## config.mk

```make
export PLATFORM = asap7
export DESIGN_NAME = frame_receiver_flat
export DESIGN_NICKNAME = d
export VERILOG_FILES = /design/src/rtl/frame_receiver_if.sv /design/src/rtl/frame_receiver.sv /design/src/flat_wrapper.sv
export SDC_FILE = /design/constraint.sdc
export NUM_CORES = 1
export LEC_CHECK = 0
export BUFFER_PORTS_ARGS = -buffer_cell BUFx3_ASAP7_75t_R
export CORE_ASPECT_RATIO = 1.5
export CORE_MARGIN = 1
export CORE_UTILIZATION = 55
export CORNER = BC
export DETAILED_ROUTE_END_ITERATION = 6
export HOLD_SLACK_MARGIN = 6.0
export MAX_ROUTING_LAYER = M5
export PLACE_DENSITY = 0.84
export SETUP_SLACK_MARGIN = 2.0
export SLEW_MARGIN = 20
export SYNTH_ARGS = -nofsm -noshare
export SYNTH_HDL_FRONTEND = slang
export SYNTH_SLANG_ARGS = --single-unit
```

## constraint.sdc

```tcl
# times in ps, capacitances in fF
create_clock -name clk -period 640 [get_ports clk]
set_input_delay 128 -clock clk [delete_from_list [all_inputs] [get_ports clk]]
set_output_delay 128 -clock clk [all_outputs]
set_load 2 [all_outputs]
```

## src/rtl/frame_receiver_if.sv

```systemverilog
// Byte stream from the UART receiver into the frame parser.
// master = UART side (drives the strobe), slave = parser.
interface frame_receiver_if;
    logic [7:0] rx_data;
    logic       rx_valid;

    modport master (output rx_data, output rx_valid);
    modport slave  (input  rx_data, input  rx_valid);
endinterface

```

## src/rtl/frame_receiver.sv

```systemverilog
// Parses 13-byte command frames (52 0D 01 D0..D7 C 9A) from a UART byte stream,
// latching the payload only for fully valid frames and flagging every rejection.
module frame_receiver #(
    parameter int unsigned TIMEOUT_CYCLES = 1000000,
    parameter int unsigned CNT_W          = 16
) (
    input  logic             clk,
    input  logic             rst_n,
    frame_receiver_if.slave  rx_if,
    input  logic [2:0]       sel_i,
    output logic [63:0]      data_out_o,
    output logic [7:0]       preview_data_o,
    output logic             frame_valid_o,
    output logic             frame_err_o,
    output logic [2:0]       err_code_o,
    output logic [CNT_W-1:0] good_cnt_o,
    output logic             busy_o
);
    localparam int unsigned TO_W = $clog2(TIMEOUT_CYCLES);

    localparam logic [7:0] HDR_BYTE  = 8'h52;
    localparam logic [7:0] LEN_BYTE  = 8'h0D;
    localparam logic [7:0] FUNC_BYTE = 8'h01;
    localparam logic [7:0] TAIL_BYTE = 8'h9A;
    localparam logic [7:0] SUM_OK    = 8'hFF;

    localparam logic [2:0] ERR_LEN     = 3'd1;
    localparam logic [2:0] ERR_FUNC    = 3'd2;
    localparam logic [2:0] ERR_CSUM    = 3'd3;
    localparam logic [2:0] ERR_TAIL    = 3'd4;
    localparam logic [2:0] ERR_TIMEOUT = 3'd5;

    typedef enum logic [2:0] {
        S_IDLE,
        S_LEN,
        S_FUNC,
        S_DATA,
        S_CSUM,
        S_TAIL
    } state_t;

    state_t            state_q;
    logic [7:0]        stage_q [8];
    logic [2:0]        idx_q;
    logic [7:0]        sum_q;
    logic [TO_W-1:0]   to_cnt_q;
    logic [63:0]       data_out_q;
    logic [7:0]        preview_q;
    logic              frame_valid_q;
    logic              frame_err_q;
    logic [2:0]        err_code_q;
    logic [CNT_W-1:0]  good_cnt_q;

    logic [7:0]        rx_byte;
    logic              rx_valid;
    logic [7:0]        sum_d;
    logic [63:0]       stage_flat;
    logic [7:0]        out_bytes [8];

    assign rx_byte  = rx_if.rx_data;
    assign rx_valid = rx_if.rx_valid;
    assign sum_d    = sum_q + rx_byte;

    // Byte 0 sits in the most significant lane of the 64-bit payload.
    for (genvar gi = 0; gi < 8; gi++) begin : g_lanes
        assign stage_flat[63-8*gi -: 8] = stage_q[gi];
        assign out_bytes[gi]            = data_out_q[63-8*gi -: 8];
    end

    always_ff @(posedge clk) begin
        if (!rst_n) begin
            state_q       <= S_IDLE;
            idx_q         <= '0;
            sum_q         <= '0;
            to_cnt_q      <= '0;
            data_out_q    <= '0;
            preview_q     <= '0;
            frame_valid_q <= 1'b0;
            frame_err_q   <= 1'b0;
            err_code_q    <= '0;
            good_cnt_q    <= '0;
            for (int i = 0; i < 8; i++) begin
                stage_q[i] <= '0;
            end
        end else begin
            frame_valid_q <= 1'b0;
            frame_err_q   <= 1'b0;
            preview_q     <= out_bytes[sel_i];

            if (rx_valid) begin
                to_cnt_q <= '0;
                case (state_q)
                    S_IDLE: begin
                        if (rx_byte == HDR_BYTE) begin
                            state_q <= S_LEN;
                            sum_q   <= HDR_BYTE;
                        end
                    end
                    S_LEN: begin
                        if (rx_byte == LEN_BYTE) begin
                            state_q <= S_FUNC;
                            sum_q   <= sum_d;
                        end else begin
                            frame_err_q <= 1'b1;
                            err_code_q  <= ERR_LEN;
                            // A stray header restarts parsing instead of being lost.
                            state_q     <= (rx_byte == HDR_BYTE) ? S_LEN : S_IDLE;
                            sum_q       <= HDR_BYTE;
                        end
                    end
                    S_FUNC: begin
                        if (rx_byte == FUNC_BYTE) begin
                            state_q <= S_DATA;
                            sum_q   <= sum_d;
                            idx_q   <= '0;
                        end else begin
                            frame_err_q <= 1'b1;
                            err_code_q  <= ERR_FUNC;
                            state_q     <= (rx_byte == HDR_BYTE) ? S_LEN : S_IDLE;
                            sum_q       <= HDR_BYTE;
                        end
                    end
                    S_DATA: begin
                        stage_q[idx_q] <= rx_byte;
                        sum_q          <= sum_d;
                        idx_q          <= idx_q + 3'd1;
                        if (idx_q == 3'd7) begin
                            state_q <= S_CSUM;
                        end
                    end
                    S_CSUM: begin
                        sum_q   <= sum_d;
                        state_q <= S_TAIL;
                    end
                    S_TAIL: begin
                        state_q <= S_IDLE;
                        if (rx_byte != TAIL_BYTE) begin
                            frame_err_q <= 1'b1;
                            err_code_q  <= ERR_TAIL;
                        end else if (sum_d != SUM_OK) begin
                            frame_err_q <= 1'b1;
                            err_code_q  <= ERR_CSUM;
                        end else begin
                            data_out_q    <= stage_flat;
                            frame_valid_q <= 1'b1;
                            good_cnt_q    <= good_cnt_q + CNT_W'(1);
                        end
                    end
                    default: state_q <= S_IDLE;
                endcase
            end else if (state_q == S_IDLE) begin
                to_cnt_q <= '0;
            end else if (to_cnt_q == TO_W'(TIMEOUT_CYCLES - 1)) begin
                state_q     <= S_IDLE;
                to_cnt_q    <= '0;
                frame_err_q <= 1'b1;
                err_code_q  <= ERR_TIMEOUT;
            end else begin
                to_cnt_q <= to_cnt_q + TO_W'(1);
            end
        end
    end

    assign data_out_o     = data_out_q;
    assign preview_data_o = preview_q;
    assign frame_valid_o  = frame_valid_q;
    assign frame_err_o    = frame_err_q;
    assign err_code_o     = err_code_q;
    assign good_cnt_o     = good_cnt_q;
    assign busy_o         = (state_q != S_IDLE);
endmodule

```

## src/flat_wrapper.sv

```systemverilog
// flat-port wrapper written by rule: the top's interface ports become plain ports
module frame_receiver_flat 
#(
    parameter int unsigned TIMEOUT_CYCLES = 1000000,
    parameter int unsigned CNT_W          = 16
)
  (clk, rst_n, sel_i, data_out_o, preview_data_o, frame_valid_o, frame_err_o, err_code_o, good_cnt_o, busy_o, rx_if_rx_data, rx_if_rx_valid);
  frame_receiver_if rx_if_i ();
  input  logic clk;
  input  logic rst_n;
  input  logic [2:0] sel_i;
  output logic [63:0] data_out_o;
  output logic [7:0] preview_data_o;
  output logic frame_valid_o;
  output logic frame_err_o;
  output logic [2:0] err_code_o;
  output logic [CNT_W-1:0] good_cnt_o;
  output logic busy_o;
  input wire logic [$bits(rx_if_i.rx_data)-1:0] rx_if_rx_data;
  input wire logic [$bits(rx_if_i.rx_valid)-1:0] rx_if_rx_valid;
  assign rx_if_i.rx_data = rx_if_rx_data;
  assign rx_if_i.rx_valid = rx_if_rx_valid;
  frame_receiver #(.TIMEOUT_CYCLES(TIMEOUT_CYCLES), .CNT_W(CNT_W)) u_core (.clk(clk), .rst_n(rst_n), .rx_if(rx_if_i), .sel_i(sel_i), .data_out_o(data_out_o), .preview_data_o(preview_data_o), .frame_valid_o(frame_valid_o), .frame_err_o(frame_err_o), .err_code_o(err_code_o), .good_cnt_o(good_cnt_o), .busy_o(busy_o));
endmodule
```

# == After elaboration in Yosys (flattened, before gate mapping) ==
# Memory sizes are Yosys's and may differ from the RTL's. A register that Yosys moved wholly into a read port is not among the register bits.
# Cells that the tools add are included.
# classes
n_reduce_logical,22
addsub,4
eq_ne,20
n_mux,43
n_lt_le_gt_ge,1
n_bitwise,6
# op_table
op,count
3-bit two-way mux,16
8-bit two-way mux,6
8-bit case mux with 4 select lines,1
8-bit binary-select mux with 3-bit select,1
20-bit by 1-bit adder with 20-bit output (second input constant),1
20-bit == test (second input constant),1
16-bit by 1-bit adder with 16-bit output (second input constant),1
8-bit inequality test (second input constant),2
1-bit two-way mux,15
3-bit case mux with 5 select lines,1
3-bit == test (second input constant),3
3-bit case mux with 3 select lines,1
8-bit adder,1
8-bit by 1-bit == test with 1-bit output (second input constant),1
8-bit by 4-bit == test with 1-bit output (second input constant),1
8-bit by 7-bit == test with 1-bit output (second input constant),1
1-bit zero test,8
4-bit AND reduction,2
4-bit OR reduction,2
8-bit OR reduction,1
3-bit by 2-bit == test with 1-bit output (second input constant),2
3-bit inequality test (second input constant),2
3-bit case mux with 2 select lines,1
3-bit AND reduction,2
other kinds (17),23
# word_totals
output_inout_bits,94
n_memories,1
reg_bits,63
ram_bits,64
wordCells,106
# memory_table
memory,words,word_bits,read_ports,rd_clocked_by_memory_dff,wr,line_no,text
u_core.stage_q,8,8,8,8,8,frame_receiver.sv:43,logic [7:0] stage_q [8];

# == Longest topological paths before layout ==
# Gate-level depths: netlist of the first run.
# logic_depth
ltp_word,7
mapped_depth,12
mapped_depth_nobuf,11

# == Worst setup path after synthesis of the first run ==
# No wires, ideal clock.
# synth_timing
kind,input port to flip-flop
startpoint,input rx_if_rx_data[1]
endpoint,"register u_core.data_out_q[49], in the netlist u_core.data_out_o[49] (read register of u_core.stage_q)"
arrival_time_ps,378.9
stages,11
path_buffers,2
setup_ps,15.2
path_slack_ps,245.9
required_ps,624.8
cell_sequence,INVx1 -> FAx1 -> MAJx2 -> MAJx2 -> XNOR2x2 -> OR5x1 -> OR5x1 -> BUFx3 -> BUFx3 -> NAND2x1 -> OA211x2
# synth_via
elab_chain_cells,4
# synth_rtl
element,line_no,text
start: declaration,flat_wrapper.sv:19,input wire logic [$bits(rx_if_i.rx_data)-1:0] rx_if_rx_data;
8-bit adder,frame_receiver.sv:62,assign sum_d = sum_q + rx_byte;
8-bit inequality test,frame_receiver.sv:140,end else if (sum_d != SUM_OK) begin
1-bit inverter (no source line),--,
4-bit AND reduction (no source line) *,--,
end: declaration,frame_receiver.sv:47,logic [63:0] data_out_q;
# Every way passes the cells marked *; elsewhere a longest branch is shown, timed or not.
# A chain may end at the register's enable or synchronous reset.

# == Worst setup path after layout of the first run ==
# layout_timing
startpoint,input rx_if_rx_data[1]
endpoint,"register u_core.data_out_q[45], in the netlist u_core.data_out_o[45] (read register of u_core.stage_q)"
# Same word-level chain as after synthesis.

==> metrics.txt, run 1 <==
status finished clean; DP HPWL 1.92 mm; H-tree levels 4; largest family of logic cells by synthesized area simple AND/OR/NAND/NOR gates; Synth Warn # 1; Hold Slack 43.3 ps; Mapped Area 131 µm²; hold path start u_core.err_code_o[2]$_SDFFE_PN0P_; Clock Sinks 191; core area 233 µm²; Leak 102 nW; crit path time final 442 ps; post-synthesis simple-gate area fraction 24.6%; Worst-Margin Slew 207 ps; family with the most delay on the worst path simple AND/OR/NAND/NOR gates; WP buf/inv 3; CTS tree built; Max Clock Freq 2.26 GHz; largest net degree at the start of global routing 99; Initial DRC Count 343; setup repair bufs after CTS 0; Slew Limit Headroom 35.2%; period utilization 69.0%; Ports 108; cts bufs inserted 17; RSZ-0062 raised after global routing no; # hold bufs at CTS 0; Yosys top cell area share 42.6%; CTS root buffer BUFx4; arrival time at the worst endpoint 494 ps; DIE WIDTH 14.6 µm; Final Cell Area 146 µm²; antenna cells 0; Synth area leaders DFFHQNx1, OA211x2, NAND2x1; Critical Path End Type register; first-pass GRT wire length 4.19 mm; Layout Area Growth over Synthesis 11.9%; adder-cell area share of the yosys netlist 0.357%; drt wl/cell 2.08 µm; Max Slew Vio Count 0; placed insts 1248; CP Launch Type input port; #FFs+latches synth 191; Initial Util 56.1%; Total Nets Final 1144; Critical Path Start rx_if_rx_data[1]; RR Startpoint u_core.sum_q[0]$_SDFFE_PN0P_; Synth area leader DFFHQNx1; Rows 69; final hold viol count 0; worst hold path type reg2reg; final wirelength 2.66 mm; share of layout cells above drive strength 1 29.0%; Post-Synthesis Cells 1063; full die area 305 µm²; slowest cell on the critical path OR5x2; vias in the first global route 8438; library cells used by synthesis 40; Setup violations, final 0; vias 9293; max-cap check violation count 0; Hold Path Cell Cnt 1; hold path endpoint u_core.err_code_o[2]$_SDFFE_PN0P_; XOR/XNOR Fraction of Synth Area 1.85%; asr flop ratio synth 0%; FF-to-FF setup slack 234 ps; CTS resizes 0; clk buf depth 2; Final Power 0.000915 W; Clock Skew 4.81 ps; 1st-pass router iterations 4; Die H 20.9 µm; CP max stage delay 93 ps; dpl cell area 140 µm²; R2R cell count 11; Detail Route Antenna Nets 0; Port Buf Inserts 107; clk slew on worst S/H paths 14 ps; post-synthesis compound-gate area fraction 20.3%; register area share after synthesis 42.6%; Syn Nets 1078; average size of a mapped cell 0.123 µm²; Clk Latency, worst-skew pair 65 ps; Placer Congestion 0.684; PD cells 6250 nW/µm²; cell chain of the critical path BUFx3 > INVx1 > FAx1 > MAJx2 > MAJx2 > XNOR2x2 > OR5x1 > OR5x2 > BUFx3 > NAND2x1 > OA211x2; gr usage total 13.9%; Setup TNS Final 0 ps; # DRC 0; CP Class in2reg; reg-to-reg critical path endpoint u_core.data_out_o[45]$_SDFFE_PN0P_; maximum vdd drop 2670 µV; worst-path fanout max 43; Synth Flop Type DFFHQNx1; required time of the critical path 693 ps; Overflow after GRT 0; vias per cell 7.26; final non-filler cell total 1280
[cell type report]
class	instances	area [µm²]
Clock buffer	24	5.18
Clock inverter	8	1.33
Fill cell	1212	87.0
Inverter	193	8.44
Multi-Input combinational cell	613	61.8
Sequential cell	191	55.7
Tap cell	138	4.02
Timing Repair Buffer	113	9.94
[worst reg2reg max path, stage by stage (launching register included)]
cell      delay (ps)
DFFHQNx1          47
INVx1             16
NAND2x1           12
FAx1              27
MAJx2             25
MAJx2             18
XNOR2x2           29
OR5x1             33
OR5x2             93
BUFx3             57
NAND2x1           21
OA211x2           21
[placed cells by master (no fill, tap or decap), drive strengths merged]
cell type / instances
AND5: 1
XNOR2: 11
NAND2: 121
OA211: 107
OAI22: 1
AO32: 11
AOI211: 4
OR3: 42
AOI221: 3
NOR3: 4
AND2: 26
AOI21: 5
OR4: 7
BUF: 137
CKINVDC: 2
AO22: 6
NOR2: 14
INV: 199
OA21: 14
AO21: 76
MAJ: 2
NAND3: 2
AND3: 102
XOR2: 4
OR2: 14
OA222: 1
OR5: 8
FA: 1
AO221: 4
OAI21: 9
AND4: 12
AOI22: 1
DFFHQN: 191
[cell families (layout without fill, tap and decap cells)]
group,after synthesis,in the layout
xor gates and xnor gates,15,15
adders and majority gates,3,3
DFF,191,191
and+or+nand+nor,353,353
buffers and inverters,259,338
AOI/OAI and AO/OA,242,242
[through the flow]
step	setup slack [ps]	utilization, %
final	198	62.7
after global routing	193	62.7
after CTS	205	62.7
after detailed placement	137	59.9
after global placement	141	59.9
after floorplan	246	-
[flip-flops by register name, indices dropped and copies added (netlist names)]
signal                 flops
u_core.data_out_o         64
u_core.stage_q            64
u_core.to_cnt_q           20
u_core.good_cnt_o         16
u_core.preview_data_o      8
u_core.sum_q               8
u_core.err_code_o          3
u_core.idx_q               3
u_core.state_q             3
u_core.frame_err_o         1
u_core.frame_valid_o       1
[synthesized netlist by cell type, types with 2 or more instances]
cell	count
AND2x2	26
AND3x1	101
AND4x1	12
AO21x1	76
AO221x1	4
AO22x1	6
AO32x1	11
AOI211x1	4
AOI21x1	5
AOI221x1	3
BUFx2	56
BUFx3	10
DFFHQNx1	191
INVx1	193
MAJx2	2
NAND2x1	121
NAND3x1	2
NOR2x1	14
NOR3x1	4
OA211x2	107
OA21x2	14
OAI21x1	9
OR2x2	9
OR2x4	4
OR3x1	38
OR3x4	3
OR4x1	5
OR4x2	2
OR5x1	8
XNOR2x2	10
XOR2x2	4
[per-layer routing]
layer	track usage (%)	routed length, µm
M7	-	0
M5	2.35	51
M4	2.39	247
M3	23.9	1440
M2	22.8	930
M6	-	0
[report_power, final]
group | total, W | internal [W] | switching (W)
clock | 0.000421 | 0.000239 | 0.000182
sequential | 0.000451 | 0.000451 | 0.000000464
combinational | 0.0000422 | 0.0000168 | 0.0000254
total | 0.000915 | 0.000707 | 0.000208
[worst max path at each step]
stage | to | slack, ps | depth (start not counted)
after floorplan | u_core.data_out_o[49]$_SDFFE_PN0P_ | 246 | 11
after global placement | u_core.data_out_o[12]$_SDFFE_PN0P_ | 141 | 11
after detailed placement | u_core.data_out_o[45]$_SDFFE_PN0P_ | 137 | 11
after CTS | u_core.data_out_o[45]$_SDFFE_PN0P_ | 205 | 11
after global routing | u_core.data_out_o[45]$_SDFFE_PN0P_ | 193 | 11
final | u_core.data_out_o[45]$_SDFFE_PN0P_ | 198 | 11
Power figures use the tool's default switching activity.
==> run 2: changes to the inputs <==
Settings changed: CORE_UTILIZATION 55 to 54, PLACE_DENSITY 0.84 to 0.86.
Clock period 640 ps to 400 ps, I/O delays scaled along.
==> run 2 against run 1 <==
Against the previous run:
- hold slack worse by 2.4 ps
- clock power up 61%
- die area up 1.6%
- clock skew down 0.65 ps
- first-iteration DRC count down 9.3%
- register-to-register slack worse by 180 ps
- largest power group unchanged
- cell count up 0.55%
- combinational power up 64%
- flip-flop and latch count unchanged
- sequential power up 60%
- non-clock buffer count up 5
==> metrics.txt, run 2 (synthesized netlist as in run 1, its figures left out) <==
status finished clean; setup repair bufs after CTS 0 (unchanged); full die area 310 µm² (+1.6%); Ports 108 (unchanged); Overflow after GRT 0 (unchanged); # hold bufs at CTS 0 (unchanged); Worst-Margin Slew 176 ps (-31.1 ps); Critical Path End Type register; Setup TNS Final 0 ps (unchanged); drt wl/cell 2.08 µm (-0.21%); required time of the critical path 455 ps (-238 ps); most frequent cells in the layout INVx1, DFFHQNx1, NAND2x1; Final Power 0.00147 W (+60%); period utilization 85.4%; 1st-pass router iterations 4 (unchanged); Clock Sinks 191 (unchanged); Clock Skew 4.17 ps (-0.647 ps); largest net degree at the start of global routing 137 (+38%); core area 239 µm² (+2.3%); Initial Util 54.8% (-1.3 points); vias in the first global route 8323 (-1.4%); DIE WIDTH 14.7 µm (+0.79%); most common cell after layout, fill and taps aside INVx1; Rows 70 (+1.4%); clk slew on worst S/H paths 15 ps (about the same); worst hold path type in2reg; Die H 21.1 µm (+0.83%); worst-path fanout max 17 (-60%); CTS root buffer BUFx4; Layout Area Growth over Synthesis 12.6%; arrival time at the worst endpoint 396 ps (-98 ps); M4 WL post-DR 247 µm (unchanged); maximum vdd drop 3730 µV (+40%); Placer Congestion 0.645 (-5.7%); share of layout cells above drive strength 1 29.3% (+0.31 points); Clk Latency, worst-skew pair 65 ps (about the same); clk buf depth 2 (unchanged); setup ws final 58.5 ps (-140 ps); DP HPWL 1.92 mm (+0.37%); antenna cells 0 (unchanged); vias 9337 (+0.47%); Setup violations, final 0 (unchanged); Port Buf Inserts 107 (unchanged); M2 Wirelength 900 µm (-3.2%); CTS tree built; crit path time final 341 ps; Max Slew Vio Count 0 (unchanged); Max Clock Freq 2.93 GHz; PD cells 9960 nW/µm² (+59%); Setup WS pre-CTS 20.0 ps (-117 ps); CP Launch Type register; gr usage total 13.6% (-0.25 points); Slew Limit Headroom 44.9% (+9.7 points); WL M3 1.46 mm (+1.5%); max-cap check violation count 0 (unchanged); Total Nets Final 1149 (+0.44%); final hold viol count 0 (unchanged); top sig layer M5; cts bufs inserted 17 (unchanged); CTS resizes 0 (unchanged); first-pass GRT wire length 4.13 mm (-1.5%); Initial DRC Count 311 (-9.3%); Leak 103 nW (+1.0%); vias per cell 7.25 (about the same); H-tree levels 4 (unchanged); final wirelength 2.67 mm (+0.34%); RSZ-0062 raised after global routing no; Detail Route Antenna Nets 0 (unchanged); # DRC 0 (unchanged); CP Class reg2reg
run 2: cell count changes in the layout (fill, tap and decap cells not counted):
| cell | delta |
|---|---|
| BUFx24 | +1 |
| BUFx12 | -2 |
| BUFx3 | +1 |
| INVx8 | -1 |
| INVx5 | -2 |
| CKINVDCx5p33 | -2 |
| BUFx6f | +4 |
| INVx3 | +3 |
| CKINVDCx6p67 | +3 |
run 2: area by class of cell:
| type | instances | area, µm² |
|---|---|---|
| Fill cell | 1198 | 91.5 |
| Multi-Input combinational cell | 613 | 61.8 |
| Sequential cell | 191 | 55.7 |
| Timing Repair Buffer | 118 | 10.6 |
| Inverter | 193 | 8.44 |
| Clock buffer | 23 | 5.15 |
| Tap cell | 140 | 4.08 |
| Clock inverter | 9 | 1.60 |
run 2: report_power, final:
group | total, W | switching, W | internal, W
clock | 0.000676 | 0.000293 | 0.000383
combinational | 0.0000694 | 0.0000420 | 0.0000274
sequential | 0.000722 | 0.000000744 | 0.000722
total | 0.00147 | 0.000336 | 0.00113
run 2: worst paths after layout:
kind	from	to	slack (ps)	cells past startpoint
worst max register to register	u_core.sum_q[0]$_SDFFE_PN0P_	u_core.data_out_o[35]$_SDFFE_PN0P_	59	12
worst min register to register	u_core.err_code_o[0]$_SDFFE_PN0P_	u_core.err_code_o[0]$_SDFFE_PN0P_	44	1
worst max-delay path	u_core.sum_q[0]$_SDFFE_PN0P_	u_core.data_out_o[35]$_SDFFE_PN0P_	59	12
worst min-delay path	rx_if_rx_data[7]	u_core.stage_q[0][7]$_SDFFCE_PN0P_	41	2
run 2: layer usage:
layer	vias to the layer above	GRT usage (%)
M1	3696	-
M3	522	23.5
M6	0	-
M2	5048	22.1
M7	-	-
M4	71	2.42
M5	0	2.42
run 2: critical path, cell delays in order, from the launching register on:
cell and delay [ps]:
DFFHQNx1 48, INVx1 13, NAND2x1 16, FAx1 22, MAJx2 27, MAJx2 21, XNOR2x2 23, OR5x1 33
OR5x2 45, BUFx6f 19, BUFx3 27, NAND2x1 12, OA211x2 20
run 2: stage by stage:
step	std cells	hold slack [ps]	utilization (%)	instance area (µm²)
2_1_floorplan	1063	40.7	-	131
3_5_place_dp	1255	43.4	58.9	141
3_3_place_gp	1255	44.4	58.9	141
6_report	1287	41.0	61.7	147
4_1_cts	1287	40.9	61.7	147
5_1_grt	1287	39.6	61.7	147
==> run 3: changes to the inputs <==
Settings changed: ABC_AREA set to 1, CTS_BUF_LIST set to BUFx16f_ASAP7_75t_R, PLACE_DENSITY 0.86 to 0.85.
==> run 3 against run 2 <==
Against the previous run:
- sequential power increased by 1%
- register-to-register slack improved by 28 ps
- sequential share of layout area decreased by 3.3 points
- highest routed layer unchanged
- flip-flop and latch count unchanged
- critical path type is now in2reg
- global-route usage decreased by 0.30 points
- synthesized area increased by 11%
- die area increased by 9.7%
- wire length increased by 6.1%
==> metrics.txt, run 3 <==
Final Cell Area 161 µm² (+9.6%); hold path start u_core.to_cnt_q[17]$_SDFF_PP0_; setup repair bufs after CTS 0 (unchanged); M4 WL post-DR 233 µm (-5.7%); Initial Util 54.5% (-0.26 points); final non-filler cell total 1421 (+10%); Placer Congestion 0.584 (-9.4%); 1st-pass router iterations 3 (-1); Overflow after GRT 0 (unchanged); required time of the critical path 432 ps (-22 ps); RSZ-0062 raised after global routing no; R2R cell count 14 (+2); Max Slew Vio Count 0 (unchanged); asr flop ratio synth 0% (unchanged); Post-Synthesis Cells 1181 (+11%); Clk Latency, worst-skew pair 53 ps (-12 ps); WL M3 1.57 mm (+7.8%); max-cap check violation count 0 (unchanged); drt wl/cell 2.00 µm (-3.9%); Hold Path Cell Cnt 1 (-1); hold path endpoint u_core.to_cnt_q[17]$_SDFF_PP0_; dpl cell area 154 µm² (+9.5%); Initial DRC Count 175 (-44%); antenna cells 0 (unchanged); Worst-Margin Slew 251 ps (+74.6 ps); placed insts 1389 (+11%); WP buf/inv 4 (+1); RR Startpoint u_core.sum_q[0]$_SDFFE_PN0P_; core area 266 µm² (+12%); Layout Area Growth over Synthesis 11.1%; Ports 108 (unchanged); first-pass GRT wire length 4.48 mm (+8.6%); top post-synthesis cells by count NAND2x1, INVx1, DFFHQNx1, AOI21x1, AO21x1; Clock Skew 10.3 ps (+6.14 ps); Leak 103 nW (+0.36%); Port Buf Inserts 107 (unchanged); P_sw 0.000404 W (+20%); Synth area leaders DFFHQNx1, NAND2x1, AOI21x1; # DRC 0 (unchanged); vias per cell 6.85 (-5.6%); Total Nets Final 1275 (+11%); clk buf depth 2 (unchanged); maximum vdd drop 4730 µV (+27%); full die area 340 µm² (+9.7%); reg-to-reg critical path endpoint u_core.data_out_o[55]$_SDFFE_PN0P_; PD cells 9960 nW/µm² (about the same); CTS root buffer BUFx16f; Clock Sinks 191 (unchanged); Yosys top cell area share 38.3% (-4.2 points); share of layout cells above drive strength 1 17.0% (-12 points); DIE WIDTH 15.4 µm (+4.6%); #FFs+latches synth 191 (unchanged); CTS tree built; Synth area leader DFFHQNx1; Detail Route Antenna Nets 0 (unchanged); final wirelength 2.84 mm (+6.1%); Setup WS pre-CTS 40.8 ps (+20.7 ps); cell chain of the critical path BUFx3 > NAND2x1 > FAx1 > INVx1 > XOR2x2 > NAND2x1 > INVx1 > OAI21x1 > NOR2x1 > NAND2x1 > NOR3x2 > BUFx3 > NAND2x1 > AOI21x1; Syn Nets 1196 (+11%); sw frac 25.1% (+2.2 points); setup ws final 86.3 ps (+27.8 ps); Setup violations, final 0 (unchanged); most frequent cells in the layout NAND2x1, INVx1, DFFHQNx1; CP Class in2reg; H-tree levels 4 (unchanged); vias 9727 (+4.2%); average size of a mapped cell 0.123 µm² (about the same); Die H 22.1 µm (+4.9%); crit path time final 314 ps (-27.8 ps); worst hold path type reg2reg; CTS resizes 0 (unchanged); CP Launch Type input port; gr usage total 13.3% (-0.30 points); DP HPWL 2.08 mm (+8.4%); Synth Flop Type DFFHQNx1; arrival time at the worst endpoint 346 ps (-50 ps); Setup TNS Final 0 ps (unchanged); Max Clock Freq 3.19 GHz (+8.9%); Slew Limit Headroom 21.6% (-23 points); worst-path fanout max 28 (+11); status finished clean; # hold bufs at CTS 0 (unchanged); final hold viol count 0 (unchanged); library cells used by synthesis 33 (-18%); FF-to-FF setup slack 87 ps (+28 ps); M2 Wirelength 960 µm (+6.7%); cell with the most instances after synthesis NAND2x1; register area share after synthesis 38.3% (-4.2 points); vias in the first global route 9091 (+9.2%); clk slew on worst S/H paths 11 ps (-4 ps); Seq pwr share 45.4% (-3.8 points); combinational share of power 7.1% (+2.4 points); slowest cell on the critical path BUFx3; Mapped Area 145 µm² (+11%); Most Frequent Cell on Critical Path NAND2x1; CP max stage delay 41 ps (-7 ps); period utilization 78.4% (-7.0 points); cts bufs inserted 17 (unchanged); family with the most delay on the worst path buffers and inverters; Rows 74 (+5.7%); Synth Warn # 1 (unchanged); clock network power share 47.5% (+1.4 points); Internal 0.00120 W (+6.4%); largest net degree at the start of global routing 84 (-39%); Critical Path End Type register; most common cell after layout, fill and taps aside NAND2x1; Final Power 0.00161 W (+9.6%)
-- run 3: cell types whose count changed after synthesis, sizes merged, moves of 25 or more --
cell,change
NAND2,+107
OR3,-41
NOR2,+52
AOI21,+112
AO22,+42
AND3,-71
INV,+25
OA211,-105
-- run 3: final cells by class --
cell class | count | area, µm²
inverter | 218 | 9.65
clock buffer | 18 | 5.77
clock inverter | 14 | 1.75
timing repair buffer | 116 | 10.4
multi-input combinational | 716 | 73.9
fill | 1336 | 105
tap | 148 | 4.32
sequential | 191 | 55.7
-- run 3: worst max path at each step --
stage                                            start                            endpoint  slack [ps]  cells after the start
after floorplan                       rx_if_rx_data[0]  u_core.good_cnt_o[13]$_SDFFE_PN0P_         107                     13
after global placement                rx_if_rx_data[0]  u_core.data_out_o[20]$_SDFFE_PN0P_          45                     14
after detailed placement              rx_if_rx_data[0]  u_core.data_out_o[20]$_SDFFE_PN0P_          41                     14
after CTS                             rx_if_rx_data[0]  u_core.data_out_o[15]$_SDFFE_PN0P_          91                     14
after global routing      u_core.sum_q[0]$_SDFFE_PN0P_  u_core.data_out_o[55]$_SDFFE_PN0P_          74                     14
final                                 rx_if_rx_data[0]  u_core.data_out_o[55]$_SDFFE_PN0P_          86                     14
-- run 3: power by group through the flow --
stage / sequential (W) / combinational (W) / clock [W]
global route: 0.000730 / 0.000119 / 0.000790
floorplan: 0.000752 / 0.0000975 / 0
finish: 0.000731 / 0.000114 / 0.000764
CTS: 0.000731 / 0.000114 / 0.000766
detailed placement: 0.000753 / 0.000114 / 0
global placement: 0.000753 / 0.000113 / 0
-- run 3: metal layers --
layer / part of all wire [%] / GRT usage, %
M2: 34 / 20.7
M5: 2.6 / 2.74
M3: 55 / 23.5
M6: 0 / -
M4: 8.2 / 2.32
M7: 0 / -
-- run 3: worst reg2reg max path, delay by kind of cell (launching register included) --
family | cells | stage delay (ps)
compound gates | 2 | 21
xor+xnor | 1 | 32
fa+ha+maj | 1 | 23
buf+inv | 4 | 83
flops | 1 | 47
simple gates | 6 | 95
-- run 3: cell families after synthesis --
| logic type | synth area share [%] |
|---|---|
| AO/OA/AOI/OAI | 23.4 |
| buffers and inverters | 10.9 |
| flip-flops | 38.3 |
| XOR/XNOR | 3.53 |
| adder cells (fa/ha/maj) | 0.140 |
| AND/OR/NAND/NOR | 23.7 |
-- run 3: metrics by stage --
step           hold slack [ps]  util [%]
2_1_floorplan             34.0         -
3_3_place_gp              34.9      57.8
3_5_place_dp              36.6      57.8
4_1_cts                   36.8      60.6
5_1_grt                   37.3      60.6
6_report                  36.4      60.6
